==> config.mk <==
export PLATFORM = ihp-sg13g2
export DESIGN_NAME = dcache_responder
export DESIGN_NICKNAME = d
export VERILOG_FILES = /design/src/rtl/dcache_responder.sv
export SDC_FILE = /design/constraint.sdc
export NUM_CORES = 2
export LEC_CHECK = 0
export BUFFER_PORTS_ARGS = -buffer_cell sg13g2_buf_2
export CAP_MARGIN = 20
export CORE_MARGIN = 20
export CORE_UTILIZATION = 44
export DETAILED_ROUTE_END_ITERATION = 16
export GPL_ROUTABILITY_DRIVEN = 0
export PLACE_DENSITY_LB_ADDON = 0.25
export SLEW_MARGIN = 20
export SYNTH_ARGS = -nofsm -noshare
export SYNTH_HDL_FRONTEND = slang
export SYNTH_SLANG_ARGS = --single-unit
==> constraint.sdc <==
create_clock -name clk -period 6.3 [get_ports clk]
set_input_delay 0.315 -clock clk [delete_from_list [all_inputs] [get_ports clk]]
set_output_delay 0.315 -clock clk [all_outputs]
set_load 0.05 [all_outputs]
==> src/rtl/dcache_responder.sv <==
// Direct-mapped, write-back L1 data cache for the MEM-stage data port.
// It serves 32-bit word accesses from the core and fills/evicts 256-bit lines from physical memory.
module dcache_responder #(
    parameter int S_INDEX = 3
) (
    input  logic         clk,
    input  logic         rst,
    input  logic         mem_read,
    input  logic         mem_write,
    input  logic [31:0]  mem_address,
    input  logic [31:0]  mem_wdata,
    input  logic [3:0]   mem_byte_enable,
    output logic [31:0]  mem_rdata,
    output logic         mem_resp,
    output logic         pmem_read,
    output logic         pmem_write,
    output logic [31:0]  pmem_address,
    output logic [255:0] pmem_wdata,
    input  logic [255:0] pmem_rdata,
    input  logic         pmem_resp
);

    localparam int SETS  = 1 << S_INDEX;
    localparam int TAG_W = 27 - S_INDEX;

    typedef enum logic [1:0] {IDLE, CHECK, WRITEBACK, FILL} state_t;

    state_t r_state, w_next;

    logic [31:2]        r_addr;
    logic [31:0]        r_wdata;
    logic [3:0]         r_be;
    logic               r_write;
    logic [31:0]        r_rdata;
    logic [SETS-1:0]    r_valid;
    logic [SETS-1:0]    r_dirty;
    logic [TAG_W-1:0]   r_tag  [SETS];
    logic [255:0]       r_line [SETS];

    logic [TAG_W-1:0]   w_tag;
    logic [S_INDEX-1:0] w_index;
    logic [2:0]         w_word;
    logic [255:0]       w_line;
    logic [31:0]        w_word_data;
    logic [31:0]        w_merged;
    logic               w_hit;
    logic               w_req;
    logic               w_unused;

    // Byte offset bits never reach the cache; only word-aligned accesses exist.
    assign w_unused    = ^mem_address[1:0];

    assign w_req       = mem_read | mem_write;
    assign w_tag       = r_addr[31:5+S_INDEX];
    assign w_index     = r_addr[4+S_INDEX:5];
    assign w_word      = r_addr[4:2];
    assign w_line      = r_line[w_index];
    assign w_word_data = w_line[{w_word, 5'b0} +: 32];
    assign w_hit       = r_valid[w_index] && (r_tag[w_index] == w_tag);

    always_comb begin
        w_merged = w_word_data;
        for (int i = 0; i < 4; i++) begin
            if (r_be[i]) w_merged[i*8 +: 8] = r_wdata[i*8 +: 8];
        end
    end

    // NOTE: sequential state uses <= so every flop samples pre-edge values, independent of block order.
    always_ff @(posedge clk or negedge rst) begin
        if (!rst) r_state <= IDLE;
        else      r_state <= w_next;
    end

    always_ff @(posedge clk or negedge rst) begin
        if (!rst) begin
            r_valid <= '0;
            r_dirty <= '0;
            r_rdata <= '0;
        end else begin
            case (r_state)
                CHECK: begin
                    if (w_hit && r_write)  r_dirty[w_index] <= 1'b1;
                    if (w_hit && !r_write) r_rdata <= w_word_data;
                end
                WRITEBACK: if (pmem_resp) r_dirty[w_index] <= 1'b0;
                FILL: begin
                    if (pmem_resp) begin
                        r_valid[w_index] <= 1'b1;
                        r_dirty[w_index] <= 1'b0;
                    end
                end
                default: ;
            endcase
        end
    end

    // NOTE: tag/line storage and the request latch carry no reset; valid bits alone make them meaningful.
    always_ff @(posedge clk) begin
        if (r_state == IDLE && w_req) begin
            r_addr  <= mem_address[31:2];
            r_wdata <= mem_wdata;
            r_be    <= mem_byte_enable;
            r_write <= mem_write;
        end
        if (r_state == CHECK && w_hit && r_write)
            r_line[w_index][{w_word, 5'b0} +: 32] <= w_merged;
        if (r_state == FILL && pmem_resp) begin
            r_line[w_index] <= pmem_rdata;
            r_tag[w_index]  <= w_tag;
        end
    end

    // NOTE: every output and next-state value gets a default first so no path infers a latch.
    always_comb begin
        w_next       = r_state;
        mem_resp     = 1'b0;
        mem_rdata    = r_rdata;
        pmem_read    = 1'b0;
        pmem_write   = 1'b0;
        pmem_address = '0;
        pmem_wdata   = '0;
        case (r_state)
            IDLE: if (w_req) w_next = CHECK;
            CHECK: begin
                if (w_hit) begin
                    mem_resp = 1'b1;
                    // Load data is forwarded in the response cycle and held in r_rdata afterwards.
                    if (!r_write) mem_rdata = w_word_data;
                    w_next = IDLE;
                end else if (r_valid[w_index] && r_dirty[w_index]) begin
                    w_next = WRITEBACK;
                end else begin
                    w_next = FILL;
                end
            end
            WRITEBACK: begin
                pmem_write   = 1'b1;
                pmem_address = {r_tag[w_index], w_index, 5'b0};
                pmem_wdata   = w_line;
                if (pmem_resp) w_next = FILL;
            end
            FILL: begin
                pmem_read    = 1'b1;
                pmem_address = {w_tag, w_index, 5'b0};
                if (pmem_resp) w_next = CHECK;
            end
            default: w_next = IDLE;
        endcase
    end

endmodule

==> metrics.txt <==
final total power 0.06439 W; Max stage delay on crit path 0.61 ns; first-pass GRT wire length 928.7 mm; drt drc 0; Clock Tree Buf Depth 4; effective utilization at floorplan 0.4423; Clock Power Share 0.215; startpoint type of the worst setup path flip-flop; gr usage total 0.1433; wl on Metal2 318.2 mm; CTS tree built; Max-Cap Viols 0; FMAX 191.0 MHz; I/O Buffers 644; mux contribution to synthesized area 0.1893; synthesized area per cell 19.94 sq um; synthesis-to-finish area growth 14.74%; Final Instance Area 265700 sq um; Worst Hold Class in2reg; Top Family by Delay on Critical Path buffers and inverters; Final period util 0.8311; Metal4 wire len 40.25 mm; Nets 15400; n_taps 0; Metal3 Wirelength 317.7 mm; max-fanout violation count 5; power share of the sequential group 0.446; die height 765.5 um; Die Wd 765.5 um; Power per Cell Area 242.3 nW/um^2; vias in the first global route 98320; complex-gate fraction of the synthesized area 0.1028; # H-tree levels 6; clock skew 0.01922 ns; drt first pass iters 5; RSZ-0062 raised after global routing no; Leakage 17790 nW; P_sw 0.01945 W; status complete, but fails checks; worst-case vdd ir drop 9.442 mV; net switching fraction of the power 0.3021; Yosys top cell area share 0.4992; CTS root buffer buf_16; clk sinks 2360; synth top area cells dfrbpq_1 50%, mux2_1 13%, a221oi_1 8.6%, mux4_1 6.1%, nor2_1 5.4%; crit-path most repeated cell buf_1; Post-Layout Cell Count 15110; largest net degree at the start of global routing 17; Internal Dissipation 0.04492 W; via/cell ratio 6.558; share of layout cells above drive strength 1 0.07605; 1st-iter DRT viols 8256; Worst setup EP type output pin; Slew @ Worst Pin 1.200 ns; Skew-Pair Late Insertion Delay 0.50 ns; I/O pin count 652; setup TNS 0 ns; Logic pwr share 0.339; placed insts 14480; Rows 191; Slew Limit Fails 0; core area 523600 sq um; Critical Path Fanout Max 8; Antenna Nets Post-Route 0; final hold violation count 0; post-synthesis xor/xnor area fraction 0.001379; CTS buffer count 364; post-synth cell types 41; fin crit period 5.236 ns; Routed wire per std cell 45.12 um; hold_sp pmem_rdata[31]; initial antenna violation count 69; GRT overflow 0; Synth warnings 1; largest area contributor in the netlist dfrbpq_1; Mapped Cells 11620; total number of vias 99080; most frequent cells in the layout 2360 x dfrbpq_1, 2310 x tiehi, 1710 x nor2_1; simple-gate portion of the synthesized area 0.08887; CP bufs+invs 7; Final setup viols 0; kind of critical path reg2out; largest family of logic cells by synthesized area multiplexers; failing checks fanout limit; relative slew slack 0.5214; post-CTS setup buffers 0; CP Cell Sequence buf_1, buf_1, buf_1, buf_1, buf_1, buf_1, mux4_1, nor2_1, a221oi_1, nor2_1, nor2_1, nand4_1, o21ai_1, buf_2; Final HPWL DP 547.9 mm; most common cell after layout, fill and taps aside dfrbpq_1; CTS clk-pin slew, worst paths 0.03 ns; Seq/Total Area, Yosys 0.4992; die area 586000 sq um; post-place instance area 244400 sq um; Yosys reg bits 2360; CP Data Arrival Time 4.92 ns; Mapped Area 231600 sq um; crit path max-delay cell type a221oi_1; final WL 681.7 mm; Worst Path Required 5.98 ns
==> power groups by stage <==
| stage | Clock, W | Sequential [W] | Combinational (W) |
|---|---|---|---|
| 2_1_floorplan | 0 | 0.0281 | 0.0150 |
| 3_3_place_gp | 0 | 0.0287 | 0.0212 |
| 3_5_place_dp | 0 | 0.0288 | 0.0214 |
| 4_1_cts | 0.0137 | 0.0287 | 0.0216 |
| 5_1_grt | 0.0143 | 0.0290 | 0.0231 |
| 6_report | 0.0138 | 0.0287 | 0.0218 |
==> Yosys cell counts <==
library cell / count
nand2_2: 21
dfrbpq_1: 2360
or4_1: 4
buf_4: 164
a21oi_2: 1
xor2_1: 13
and3_1: 12
nand3_1: 15
and4_1: 1
mux2_1: 1643
buf_1: 815
nand3b_1: 1
tiehi: 1
nor2_1: 1710
a22oi_1: 30
nand2b_2: 1
o21ai_1: 191
nor2b_1: 26
inv_4: 2
buf_16: 60
nor3_1: 31
buf_2: 162
nand2_1: 333
nand4_1: 21
nor2_2: 25
or2_1: 17
a21o_2: 1
buf_8: 341
or3_1: 27
tielo: 1
a221oi_1: 1378
nor3_2: 1
inv_1: 1261
a21oi_1: 178
xnor2_1: 9
nor4_1: 14
a21o_1: 8
and2_1: 237
mux4_1: 368
nand2b_1: 122
nor4_2: 9
==> repair_timing <==
item | CTS | global route
resized for setup | 0 | 0
hold buffers | 223 | 0
hold endpoints to repair | 1316 | 0
==> routing by layer <==
metal	up-vias	global-route usage	part of all wire
Metal4	211	0.008308	0.059
Metal1	47350	-	-
Metal5	-	0.002827	0.0081
Metal3	4148	0.2434	0.47
Metal2	47380	0.3258	0.47
==> final timing paths <==
check | end | slack [ns] | depth (start not counted)
max | mem_rdata[12] | 1.06 | 14
min | r_line[4][31] | 0.22 | 4
max reg2reg | r_line[1][163] | 1.31 | 14
min reg2reg | r_valid[7] | 0.28 | 1
max in group asynchronous | r_rdata[10] | 4.83 | 5
min in group asynchronous | r_rdata[5] | 0.49 | 2
==> layout make-up <==
class                      instances  area, sq um
tie                             2315        16800
sequential                      2360       115600
timing repair buffer            2320        20160
multi-input combinational       6448        88540
inverter                        1263         6886
fill                           28740       257900
clock buffer                     389        17650
antenna                           13        70.76
==> logic make-up after synthesis <==
logic type	count (synthesis)
buffers and inverters	2805
DFF	2360
other	2
AOI/OAI and AO/OA	1787
muxes	2011
xor gates and xnor gates	22
and+or+nand+nor	2628
==> flip-flops by register name, summed over array words and instances (netlist names), named ones only <==
signal	flops
r_addr	30
r_be	4
r_dirty	8
r_line	2048
r_rdata	32
r_state	2
r_tag	192
r_valid	8
r_wdata	32
r_write	1
==> tightest hold or removal path: cells and delay by family <==
family	cells	cell delay [ns]
buffers and inverters	2	0.22
and+or+nand+nor	2	0.13
==> per-stage QoR <==
stage	worst slack [ns]	utilization	hold slack (ns)
2_1_floorplan	3.941	-	0.2602
3_3_place_gp	1.442	0.4667	0.2711
3_5_place_dp	1.426	0.4667	0.2748
4_1_cts	1.061	0.5073	0.03400
5_1_grt	0.7841	0.5073	0.04424
6_report	1.064	0.5074	0.2179
(Power assumes the default switching activity.)
